===== src/rtl/uart_pkg.sv =====
// rtl/uart_pkg.sv - shared types, parity constants and frame-length helper for the UART transmitter
package uart_pkg;

  typedef enum logic [2:0] {
    ST_IDLE,
    ST_START,
    ST_DATA,
    ST_PARITY,
    ST_STOP
  } tx_state_t;

  localparam int PAR_NONE = 0;
  localparam int PAR_ODD  = 1;
  localparam int PAR_EVEN = 2;

  // Serial bits in one frame: start + data + optional parity + stop bits.
  function automatic int frame_bits(input int data_bits, input int parity, input int stop_bits);
    return 1 + data_bits + ((parity != PAR_NONE) ? 1 : 0) + stop_bits;
  endfunction

endpackage


===== src/rtl/uart_tx_fifo.sv =====
// rtl/uart_tx_fifo.sv - transmit word FIFO with occupancy count
module uart_tx_fifo #(
  parameter int WIDTH = 8,
  parameter int DEPTH = 4
) (
  input  logic                       clk,
  input  logic                       rst,
  input  logic [WIDTH-1:0]           wdata,
  input  logic                       push,
  input  logic                       pop,
  output logic [WIDTH-1:0]           rdata,
  output logic                       full,
  output logic                       empty,
  output logic [$clog2(DEPTH):0]     count
);

  localparam int AW = $clog2(DEPTH);
  localparam logic [AW-1:0] PTR_ONE  = AW'(1);
  localparam logic [AW:0]   CNT_ONE  = (AW + 1)'(1);
  localparam logic [AW:0]   CNT_FULL = (AW + 1)'(DEPTH);

  if (DEPTH < 2 || (DEPTH & (DEPTH - 1)) != 0) begin : g_bad_depth
    $error("uart_tx_fifo: DEPTH must be a power of 2 and at least 2");
  end

  logic [WIDTH-1:0] mem [DEPTH];
  logic [AW-1:0]    wr_ptr;
  logic [AW-1:0]    rd_ptr;
  logic [AW:0]      count_q;
  logic             do_push;
  logic             do_pop;

  assign full    = (count_q == CNT_FULL);
  assign empty   = (count_q == '0);
  assign count   = count_q;
  assign rdata   = mem[rd_ptr];
  assign do_push = push && !full;
  assign do_pop  = pop && !empty;

  // Storage array; contents are don't-care until written, so no reset.
  always_ff @(posedge clk) begin
    if (do_push) begin
      mem[wr_ptr] <= wdata;
    end
  end

  // Pointers wrap naturally at DEPTH; count tracks occupancy.
  always_ff @(posedge clk or posedge rst) begin
    if (rst) begin
      wr_ptr  <= '0;
      rd_ptr  <= '0;
      count_q <= '0;
    end else begin
      if (do_push) begin
        wr_ptr <= wr_ptr + PTR_ONE;
      end
      if (do_pop) begin
        rd_ptr <= rd_ptr + PTR_ONE;
      end
      case ({do_push, do_pop})
        2'b10:   count_q <= count_q + CNT_ONE;
        2'b01:   count_q <= count_q - CNT_ONE;
        default: count_q <= count_q;
      endcase
    end
  end

endmodule


===== src/rtl/uart_tx_core.sv =====
// rtl/uart_tx_core.sv - buffered UART transmitter: FIFO, frame FSM, bit timer and shift register
module uart_tx_core
  import uart_pkg::*;
#(
  parameter int DATA_BITS    = 8,
  parameter int PARITY       = 0,
  parameter int STOP_BITS    = 1,
  parameter int CLKS_PER_BIT = 16,
  parameter int FIFO_DEPTH   = 4
) (
  input  logic                          clk,
  input  logic                          rst,
  input  logic [DATA_BITS-1:0]          tx_data,
  input  logic                          tx_valid,
  output logic                          tx_ready,
  output logic                          uart_tx,
  output logic                          busy,
  output logic [$clog2(FIFO_DEPTH):0]   fifo_count
);

  localparam int CW = $clog2(STOP_BITS * CLKS_PER_BIT);
  localparam int IW = $clog2(DATA_BITS);
  localparam logic [CW-1:0] CNT_ONE   = CW'(1);
  localparam logic [CW-1:0] BIT_LAST  = CW'(CLKS_PER_BIT - 1);
  localparam logic [CW-1:0] STOP_LAST = CW'(STOP_BITS * CLKS_PER_BIT - 1);
  localparam logic [IW-1:0] IDX_ONE   = IW'(1);
  localparam logic [IW-1:0] IDX_LAST  = IW'(DATA_BITS - 1);
  localparam logic          HAS_PAR   = (PARITY != PAR_NONE);
  localparam logic          PAR_INV   = (PARITY == PAR_ODD);

  if (DATA_BITS < 5 || DATA_BITS > 9) begin : g_bad_data_bits
    $error("uart_tx_core: DATA_BITS must be 5..9");
  end
  if (PARITY != PAR_NONE && PARITY != PAR_ODD && PARITY != PAR_EVEN) begin : g_bad_parity
    $error("uart_tx_core: PARITY must be 0, 1 or 2");
  end
  if (STOP_BITS != 1 && STOP_BITS != 2) begin : g_bad_stop_bits
    $error("uart_tx_core: STOP_BITS must be 1 or 2");
  end
  if (CLKS_PER_BIT < 2) begin : g_bad_clks_per_bit
    $error("uart_tx_core: CLKS_PER_BIT must be at least 2");
  end
  if (FIFO_DEPTH < 2 || (FIFO_DEPTH & (FIFO_DEPTH - 1)) != 0) begin : g_bad_fifo_depth
    $error("uart_tx_core: FIFO_DEPTH must be a power of 2 and at least 2");
  end
  if (frame_bits(DATA_BITS, PARITY, STOP_BITS) > 13) begin : g_bad_frame
    $error("uart_tx_core: frame longer than 13 bits");
  end

  tx_state_t            state;
  logic [CW-1:0]        bit_cnt;
  logic [IW-1:0]        bit_idx;
  logic [DATA_BITS-1:0] shift_q;
  logic                 parity_q;
  logic [DATA_BITS-1:0] fifo_rdata;
  logic                 fifo_full;
  logic                 fifo_empty;
  logic                 start_frame;

  // A new frame starts from IDLE, or straight out of the last stop cycle, whenever a word waits.
  assign start_frame = !fifo_empty &&
                       ((state == ST_IDLE) || (state == ST_STOP && bit_cnt == STOP_LAST));

  assign tx_ready = !fifo_full;
  assign busy     = (state != ST_IDLE) || !fifo_empty;

  uart_tx_fifo #(
    .WIDTH (DATA_BITS),
    .DEPTH (FIFO_DEPTH)
  ) u_fifo (
    .clk   (clk),
    .rst   (rst),
    .wdata (tx_data),
    .push  (tx_valid),
    .pop   (start_frame),
    .rdata (fifo_rdata),
    .full  (fifo_full),
    .empty (fifo_empty),
    .count (fifo_count)
  );

  // Frame sequencer: each state times its bit(s) and registers the next line level on exit.
  always_ff @(posedge clk or posedge rst) begin
    if (rst) begin
      state    <= ST_IDLE;
      bit_cnt  <= '0;
      bit_idx  <= '0;
      shift_q  <= '0;
      parity_q <= 1'b0;
      uart_tx  <= 1'b1;
    end else begin
      bit_cnt <= bit_cnt + CNT_ONE;
      case (state)
        ST_IDLE: begin
          bit_cnt <= '0;
          if (start_frame) begin
            shift_q  <= fifo_rdata;
            parity_q <= (^fifo_rdata) ^ PAR_INV;
            state    <= ST_START;
            uart_tx  <= 1'b0;
          end
        end
        ST_START: begin
          if (bit_cnt == BIT_LAST) begin
            bit_cnt <= '0;
            bit_idx <= '0;
            state   <= ST_DATA;
            uart_tx <= shift_q[0];
          end
        end
        ST_DATA: begin
          if (bit_cnt == BIT_LAST) begin
            bit_cnt <= '0;
            if (bit_idx == IDX_LAST) begin
              if (HAS_PAR) begin
                state   <= ST_PARITY;
                uart_tx <= parity_q;
              end else begin
                state   <= ST_STOP;
                uart_tx <= 1'b1;
              end
            end else begin
              bit_idx <= bit_idx + IDX_ONE;
              shift_q <= {1'b0, shift_q[DATA_BITS-1:1]};
              uart_tx <= shift_q[1];
            end
          end
        end
        ST_PARITY: begin
          if (bit_cnt == BIT_LAST) begin
            bit_cnt <= '0;
            state   <= ST_STOP;
            uart_tx <= 1'b1;
          end
        end
        ST_STOP: begin
          if (bit_cnt == STOP_LAST) begin
            bit_cnt <= '0;
            if (start_frame) begin
              shift_q  <= fifo_rdata;
              parity_q <= (^fifo_rdata) ^ PAR_INV;
              state    <= ST_START;
              uart_tx  <= 1'b0;
            end else begin
              state <= ST_IDLE;
            end
          end
        end
        default: begin
          state   <= ST_IDLE;
          bit_cnt <= '0;
          uart_tx <= 1'b1;
        end
      endcase
    end
  end

endmodule


===== config.mk =====
export PLATFORM = ihp-sg13g2
export DESIGN_NAME = uart_tx_core
export DESIGN_NICKNAME = d
export VERILOG_FILES = /design/src/rtl/uart_pkg.sv /design/src/rtl/uart_tx_fifo.sv /design/src/rtl/uart_tx_core.sv
export SDC_FILE = /design/constraint.sdc
export NUM_CORES = 1
export LEC_CHECK = 0
export BUFFER_PORTS_ARGS = -buffer_cell sg13g2_buf_1
export CORE_MARGIN = 22
export CORE_UTILIZATION = 55
export CTS_BUF_LIST = sg13g2_buf_4
export DETAILED_ROUTE_END_ITERATION = 16
export PLACE_DENSITY = 0.79
export REMOVE_ABC_BUFFERS = 1
export SYNTH_ARGS = -nofsm -noshare
export SYNTH_HDL_FRONTEND = slang
export SYNTH_SLANG_ARGS = --single-unit

===== constraint.sdc =====
create_clock -name clk -period 1.07 [get_ports clk]
set_input_delay 0.107 -clock clk [delete_from_list [all_inputs] [get_ports clk]]
set_output_delay 0.107 -clock clk [all_outputs]
set_load 0.02 [all_outputs]

==> results_dict.tcl, run 1 <==
set metrics [dict create \
    outcome "complete, but fails checks" \
    violations "fanout limit" \
    wl_metal4_um 167 \
    clock_path_buffers 2 \
    route.metal3.wl_um 3150 \
    metal2_length_um 4260 \
    p_per_area_nw_per_um2 1420 \
    path_max_fanout 8 \
    drt-total-wl_um 7600 \
    cts_buffers 17 \
    htreeDepth 4 \
    power.switching_uw 1930 \
    route.vias.total 1838 \
    syn_avg_cell_area_um2 23.5 \
    grt_pass1_wl_um 12000 \
    floorplan.rows 25 \
    place_ws_ns -0.0519 \
    p_comb_frac 0.306 \
    max-slew-margin-rel 0.904 \
    gp_congestion 0.482 \
    cts_num_sinks 58 \
    dp_hpwl_um 5400 \
    diodes 0 \
    fin_area_um2 6010 \
    muxShareOfSynthArea 0.241 \
    tightest_slew_ns 0.241 \
    drv_fanout 1 \
    post_drt_via_cell_ratio 5.80 \
    finalPower_uw 8510 \
    cp-start-kind "flop" \
    min_to "u_fifo.mem[3][4]" \
    critical_path_class "reg2reg" \
    final.setup_skew_ns 0.00766 \
    wl_per_cell_um 24.0 \
    yosys_warnings 1 \
    worstPathArrival_ns 1.18 \
    switching_share 0.227 \
    clk_latency_ns 0.28 \
    yosysUniqueCellTypes 34 \
    synth_compound_area_frac 0.0359 \
    rsz0062_at_grt "true" \
    irDropWorstVdd_v 0.00993 \
    regToRegSetupSlack_ns 0.04 \
    first_iter_violations 85 \
    io_pins 17 \
    die-area_um2 19400 \
    synth-xor-area-share 0.0319 \
    worstPathRequired_ns 1.22 \
    core_um2 8980 \
    synth-main-ff-cell "dfrbpq_1" \
    grt_use_total 0.0574 \
    first_pass_iters 4 \
    ant_nets 0 \
    fmax_ghz 0.969 \
    synthSimpleGateAreaFrac 0.0953 \
    min_delay_path_depth 2 \
    synth_area_um2 5010 \
    grt_pass1_vias 1928 \
    cts_tree "built" \
    antenna_found_initial 0 \
    setup_ws_ns 0.0383 \
    drv_cap 0 \
    critPathCaptureType "flop" \
    overflow 0 \
    final_core_utilization 0.669 \
    port_buffers 16 \
    hp-class "in2reg" \
    route.detailed.drc 0 \
    period_share 0.964 \
    finalCriticalPeriod_ns 1.03 \
    reg2reg_from "state[1]" \
    finalNetCount 324 \
    clkSlewWorstSetupHoldPaths_ns 0.04 \
    die_h_um 139 \
    hold_violations 0 \
    drive_above_1_share 0.189 \
    synth_comb_area_leader "multiplexers" \
    synth.ff_latch_count 58 \
    hold_start "tx_data[4]" \
    leakage_uw 0.227 \
    setup_violations 0 \
    syn_inst 213 \
    area_growth_pct 20.1 \
    start_util 0.558 \
    internal_power_uw 6580 \
    nWellTaps 0 \
    final_max_slew_viol_count 0 \
    p_clk_frac 0.131 \
    timing.rr.end "u_fifo.count[1]" \
    grt_max_degree 17 \
    cts_root_buffer "buf_4" \
    synth-seq-area-share 0.567 \
    fp.dieW_um 139 \
    power.share.sequential 0.564 \
    dp_cells 283 \
    final_cells 317 \
    postPlaceCellArea_um2 5540 \
    reg2reg_depth 7 \
]
## power groups by stage
stage	clock, µW	sequential (µW)	combinational, µW
after floorplan	0	4810	1710
after global placement	0	4760	2390
after detailed placement	0	4780	2460
after CTS	1140	4780	2500
after global routing	1220	4890	2800
final	1110	4800	2600
## routing by layer
layer / vias to the layer above / GRT usage / share of wire
Metal4: 2 / 0 / 0.022
Metal2: 825 / 0.152 / 0.56
Metal5: - / 0 / 0.0029
Metal3: 27 / 0.0855 / 0.41
Metal1: 984 / - / -
## worst max-delay path, stage by stage (launching register included)
cell and delay [ns]:
dfrbpq_2 0.20, buf_8 0.08, nor2_2 0.08, buf_1 0.08
nor2b_2 0.14, nand2_2 0.07, mux2_1 0.15, xnor2_1 0.09
## cells in the mapped netlist (all sizes together), types with 3 or more instances
| master | count | share of area |
|---|---|---|
| nand2 | 10 | 0.015 |
| nor2 | 16 | 0.025 |
| nand3b | 3 | 0.0076 |
| dfrbpq | 58 | 0.57 |
| o21ai | 7 | 0.013 |
| nor2b | 3 | 0.0062 |
| nor3 | 5 | 0.011 |
| nand3 | 4 | 0.0072 |
| buf | 10 | 0.020 |
| mux4 | 8 | 0.061 |
| mux2 | 49 | 0.18 |
| a21oi | 8 | 0.016 |
| inv | 6 | 0.0065 |
| xnor2 | 6 | 0.017 |
| xor2 | 5 | 0.014 |
## layout make-up
cell class	count	area, µm²
fillers	406	2970
flip-flops and latches	58	2850
multi-input cells	138	2060
repair buffers	60	548
clock buffers	17	247
tie cells	32	232
inverters	6	34.5
clock inverters	6	32.7
## timing repair
item / 4_1_cts / 5_1_grt
hold buffers: 0 / 0
resized for setup: 8 / 20
pin swaps: 2 / 12
setup endpoints to repair: 20 / 33
endpoints found under the hold margin: 0 / 0
setup buffers: 3 / 9
## how the worst max path moves through the flow
stage,start,end,slack [ns],cells after the start
after floorplan,state[2],bit_idx[1],-0.16,5
after detailed placement,u_fifo.count[0],u_fifo.mem[1][7],-0.05,5
after global routing,u_fifo.count[0],busy,-0.06,4
after CTS,state[2],shift_q[4],0.0006,5
after global placement,u_fifo.count[0],u_fifo.mem[0][5],0.01,6
final,state[1],u_fifo.count[1],0.04,7
## cells by family after synthesis
logic type,count (synthesis)
compound gates,18
xor+xnor,11
buf+inv,16
flops,58
mux,57
other cells,1
simple gates,52
## through the flow
step / hold WS (ns) / TNS (ns)
after floorplan: 0.236 / -3.38
after global placement: 0.275 / 0
after detailed placement: 0.284 / -0.608
after CTS: 0.0484 / 0
after global routing: 0.0351 / -0.103
final: 0.0601 / 0
## flip-flops by register name, indices dropped and copies added, names as in the netlist
signal         cells
state              3
bit_idx            3
u_fifo.wr_ptr      2
u_fifo.mem        32
bit_cnt            4
u_fifo.count       3
u_fifo.rd_ptr      2
shift_q            8
uart_tx            1
## cell usage in the layout (no fill, tap or decap), types with 2 or more instances in the layout
cell type / count
nor2_2: 4
and2_1: 2
nor2b_1: 2
dfrbpq_1: 51
nand2_2: 3
a21oi_1: 7
o21ai_1: 7
mux4_1: 8
nand2_1: 7
inv_1: 11
nand3b_1: 3
buf_2: 4
nand3_1: 4
nor2_1: 12
buf_8: 6
buf_1: 49
xnor2_1: 6
buf_4: 18
dfrbpq_2: 7
nor3_2: 4
tiehi: 32
mux2_2: 8
nand4_1: 2
xor2_1: 5
mux2_1: 41
(Power assumes the default switching activity.)
==> inputs of run 2 (changes only) <==
CELL_PAD_IN_SITES_DETAIL_PLACEMENT = 1   (was not set)
CELL_PAD_IN_SITES_GLOBAL_PLACEMENT = 1   (was not set)
CORE_UTILIZATION = 47   (was 55)
PLACE_DENSITY = not set   (was 0.79)
PLACE_DENSITY_LB_ADDON = 0.1   (was not set)
==> run 2 against run 1 <==
The run still ends with fanout limit unresolved. Largest power group unchanged. Wire length is 5.2% higher. Setup slack lost 0.014 ns. Total power up 0.83%. Sequential power hardly changed. First-iteration DRC count down 19%. Utilization is 9.1 points lower. Largest cell class unchanged. Register-to-register slack about the same. Critical path type unchanged. Combinational power up 3%. Highest routed layer is now Metal4.
==> results_dict.tcl, run 2 (synthesis gave the netlist of run 1 again) <==
set metrics [dict create \
    hold_violations 0 \
    cts_tree "built" \
    worstPathRequired_ns 1.23 \
    finalPower_uw 8580 \
    finalCriticalPeriod_ns 1.05 \
    cts_num_sinks 58 \
    critPathCaptureType "flop" \
    path_cells "buf_8 > buf_1 > nor2_1 > a22oi_1 > nor2_2 > buf_8 > mux2_2" \
    die_h_um 147 \
    post_drt_via_cell_ratio 5.69 \
    outcome "complete, but fails checks" \
    htreeDepth 4 \
    clk_latency_ns 0.28 \
    wl_per_cell_um 25.3 \
    setup_violations 0 \
    max-slew-margin-rel 0.904 \
    fp.dieW_um 147 \
    drt-total-wl_um 8000 \
    floorplan.rows 27 \
    drv_cap 0 \
    final_cell_mix "dfrbpq_1, mux2_1, buf_1, tiehi, buf_4" \
    diodes 0 \
    start_util 0.478 \
    overflow 0 \
    route.vias.total 1797 \
    place_ws_ns -0.0412 \
    multi_input_area_um2 2050 \
    cp_common_cell "buf_8" \
    drv_fanout 1 \
    io_pins 17 \
    final.setup_skew_ns 0.00475 \
    final_max_slew_viol_count 0 \
    worstPathArrival_ns 1.20 \
    cts_hold_buf 0 \
    ant_nets 0 \
    port_buffers 16 \
    final_common_cell "dfrbpq_1" \
    cts_root_buffer "buf_4" \
    critical_path_class "reg2reg" \
    cts_buffers 17 \
    first_iter_violations 69 \
    seq_area_um2 2850 \
    grt_use_total 0.0528 \
    clock_path_buffers 2 \
    grt_max_degree 17 \
    finalNetCount 323 \
    tightest_slew_ns 0.240 \
    largest_reg_flops 32 \
    nWellTaps 0 \
    area_growth_pct 21.1 \
    period_share 0.977 \
    hp-class "in2reg" \
    setup_ws_ns 0.0247 \
    leakage_uw 0.289 \
    clkSlewWorstSetupHoldPaths_ns 0.04 \
    rsz0062_at_grt "true" \
    filler_cell_count 629 \
    grt_pass1_vias 2008 \
    die-area_um2 21700 \
    path_max_fanout 8 \
    irDropWorstVdd_v 0.0118 \
    fmax_ghz 0.957 \
    gp_congestion 0.487 \
    antenna_found_initial 0 \
    cp-start-kind "flop" \
    p_per_area_nw_per_um2 1420 \
    route.detailed.drc 0 \
    drive_above_1_share 0.190 \
    core_um2 10500 \
    cpMaxStageDelayCell "dfrbpq_2" \
    regMostFlops "u_fifo.mem" \
    reg_top3 "u_fifo.mem: 32 flops, shift_q: 8 flops, bit_cnt: 4 flops" \
    holdWs_ns 0.0575 \
    max_stage_delay_ns 0.20 \
    grt_pass1_wl_um 12600 \
    first_pass_iters 4 \
    dp_hpwl_um 5740 \
    violations "fanout limit" \
]
run 2: final timing paths:
path	depth (start not counted)	endpoint	slack (ns)	from
max	7	shift_q[5]	0.02	state[1]
min	2	u_fifo.mem[3][5]	0.06	tx_data[5]
max reg2reg	7	shift_q[5]	0.02	state[1]
min reg2reg	2	uart_tx	0.32	uart_tx
max in group asynchronous	3	bit_cnt[3]	0.55	rst
min in group asynchronous	2	u_fifo.count[1]	0.21	rst
run 2: layout make-up:
class | instances | area share
Clock inverter | 6 | 0.00539
Clock buffer | 17 | 0.0407
Multi-Input combinational cell | 138 | 0.338
Tie cell | 32 | 0.0383
Sequential cell | 58 | 0.470
Inverter | 6 | 0.00539
Timing Repair Buffer | 59 | 0.102
run 2: metal layers:
metal,track usage,wire (µm),vias up
Metal1,-,-,979
Metal2,0.137,4550,798
Metal3,0.0808,3270,20
Metal4,0,178,0
Metal5,0,0,-
run 2: per-stage QoR:
step / TNS, ns / cells / util / area [µm²]
floorplan: -3.38 / 234 / - / 5130
global placement: 0 / 284 / 0.537 / 5620
detailed placement: -0.297 / 284 / 0.537 / 5620
CTS: 0 / 310 / 0.570 / 5970
global route: -0.329 / 316 / 0.578 / 6060
finish: 0 / 316 / 0.578 / 6060
run 2: report_power, final:
part	switching (µW)	internal (µW)	total (µW)
Clock	523	592	1120
Sequential	416	4370	4780
Combinational	998	1690	2680
run 2: worst max-delay path: cells and delay by family (launching register included):
| family | cells | cell delay (ns) |
|---|---|---|
| buf+inv | 3 | 0.26 |
| flops | 1 | 0.20 |
| simple gates | 2 | 0.19 |
| mux | 1 | 0.17 |
| compound gates | 1 | 0.11 |
run 2: timing repair:
action,CTS,global route
endpoints found under the setup margin,14,31
setup buffers,3,6
resized for setup,7,14
pin swaps,3,3
==> inputs of run 3 (changes only) <==
==> constraint.sdc (replaced) <==
create_clock -name clk -period 1.07 [get_ports clk]
set_input_delay 0 -clock clk [delete_from_list [all_inputs] [get_ports clk]]
set_output_delay 0 -clock clk [all_outputs]
set_load 0.02 [all_outputs]
==> run 3 against run 2 <==
The flow still finishes with violations (fanout limit). Register-to-register slack better by 0.03 ns. Die area did not move. Count of clock-buffer cells in the layout is the same. Highest routed layer unchanged. Largest power group unchanged. Utilization is 0.85 points higher. Cell area increased by 1.5%. Worst hold slack better by 0.044 ns. Critical path depth fell by 1. First-iteration DRC count fell by 23%. Non-clock buffer count grew 12. Sequential power barely moved.
==> results_dict.tcl, run 3 (synthesis gave the netlist of run 1 again) <==
set metrics [dict create \
    reg2reg_depth 6 \
    cts_buffers 17 \
    regToRegSetupSlack_ns 0.05 \
    hold_violations 0 \
    drt-total-wl_um 8230 \
    start_util 0.478 \
    final_cell_mix "dfrbpq_1, buf_1, mux2_1, tiehi, buf_4" \
    critPathCaptureType "flop" \
    cts_tree "built" \
    port_buffers 16 \
    path_max_fanout 8 \
    setup_violations 0 \
    final.setup_skew_ns 0.00515 \
    cts_root_buffer "buf_4" \
    area_growth_pct 22.8 \
    period_share 0.951 \
    timing.rr.end "shift_q[0]" \
    dp_hpwl_um 5850 \
    regMostFlops "u_fifo.mem" \
    cts_num_sinks 58 \
    first_iter_violations 53 \
    rsz0062_at_grt "true" \
    max-slew-margin-rel 0.908 \
    final_common_cell "dfrbpq_1" \
    seq_area_um2 2850 \
    p_per_area_nw_per_um2 1380 \
    outcome "complete, but fails checks" \
    critical_path_class "reg2reg" \
    finalCriticalPeriod_ns 1.02 \
    tightest_slew_ns 0.231 \
    route.detailed.drc 0 \
    htreeDepth 4 \
    antenna_found_initial 0 \
    gp_congestion 0.488 \
    reg_top3 "u_fifo.mem: 32 flops, shift_q: 8 flops, bit_cnt: 4 flops" \
    first_pass_iters 4 \
    clock_path_buffers 2 \
    reg2reg_from "bit_cnt[2]" \
    die-area_um2 21700 \
    diodes 0 \
    floorplan.rows 27 \
    worstPathArrival_ns 1.18 \
    filler_cell_count 624 \
    grt_pass1_vias 2007 \
    overflow 0 \
    core_um2 10500 \
    grt_max_degree 17 \
    grt_pass1_wl_um 12700 \
    cp-start-kind "flop" \
    clkSlewWorstSetupHoldPaths_ns 0.04 \
    grt_use_total 0.0548 \
    final_max_slew_viol_count 0 \
    fp.dieW_um 147 \
    multi_input_area_um2 2060 \
    fmax_ghz 0.982 \
    finalPower_uw 8510 \
    hp-class "in2async" \
    post_drt_via_cell_ratio 5.70 \
    drive_above_1_share 0.177 \
    irDropWorstVdd_v 0.0102 \
    worstPathRequired_ns 1.23 \
    place_ws_ns -0.0299 \
    largest_reg_flops 32 \
    io_pins 17 \
    drv_fanout 1 \
    drv_cap 0 \
    violations "fanout limit" \
    nWellTaps 0 \
    clk_latency_ns 0.28 \
    setup_ws_ns 0.0520 \
    route.vias.total 1868 \
    ant_nets 0 \
    finalNetCount 335 \
    leakage_uw 0.281 \
    wl_per_cell_um 25.1 \
    die_h_um 147 \
]
## run 3: changes by cell type in the layout (fill, tap and decap cells not counted), sizes merged
cell | previous run | this run
buf | 76 | 79
dlygate4sd3 | 0 | 9
## run 3: per-layer routing
layer   part of all wire  global-route usage  up-vias  wire, µm
Metal1                 -                   -     1012         -
Metal2              0.58               0.145      850      4810
Metal3              0.41              0.0813        6      3390
Metal4            0.0035            0.000432        0        29
Metal5                 0                   0        -         0
## run 3: critical path, stage by stage (launching register included)
cell and delay (ns):
dfrbpq_1 0.20, and4_1 0.19, buf_1 0.08, a22oi_1 0.07, nor2_2 0.08, buf_8 0.10
mux2_2 0.17
## run 3: where the power goes
part | internal (µW) | total [µW] | switching (µW)
Combinational | 1610 | 2610 | 1000
Sequential | 4360 | 4770 | 410
Clock | 592 | 1120 | 531
Total | 6570 | 8510 | 1940
## run 3: area by class of cell
class / count / area share
timing repair buffer: 71 / 0.114
multi-input combinational: 138 / 0.335
tie: 32 / 0.0378
sequential: 58 / 0.463
clock inverter: 6 / 0.00531
inverter: 6 / 0.00531
clock buffer: 17 / 0.0401
## run 3: what timing repair did
action | CTS | global route
endpoints found under the setup margin | 11 | 45
setup buffers | 2 | 5
pin swaps | 2 | 4
hold endpoints to repair | 33 | 0
resized for setup | 0 | 18
hold buffers | 9 | 0
gates cloned | 0 | 0
## run 3: worst max-delay path by stage
stage                     cells after the start  slack, ns                to             from
final                                         6       0.05        shift_q[0]       bit_cnt[2]
after global routing                          6      -0.03  u_fifo.mem[2][4]  u_fifo.count[2]
after CTS                                     6      0.008  u_fifo.mem[1][1]  u_fifo.count[1]
after detailed placement                      5      -0.03        shift_q[5]       bit_cnt[3]
after global placement                        5     -0.003        shift_q[5]       bit_cnt[3]
after floorplan                               5      -0.16        bit_idx[1]         state[2]
## run 3: stage by stage
stage | area, µm² | std cells | utilization | hold slack [ns] | setup TNS [ns]
floorplan | 5130 | 234 | - | 0.129 | -3.38
global placement | 5600 | 289 | 0.534 | 0.235 | -0.0115
detailed placement | 5600 | 289 | 0.534 | 0.237 | -0.223
CTS | 6050 | 323 | 0.578 | 0.0953 | 0
global route | 6150 | 328 | 0.587 | 0.0951 | -0.129
finish | 6150 | 328 | 0.587 | 0.102 | 0
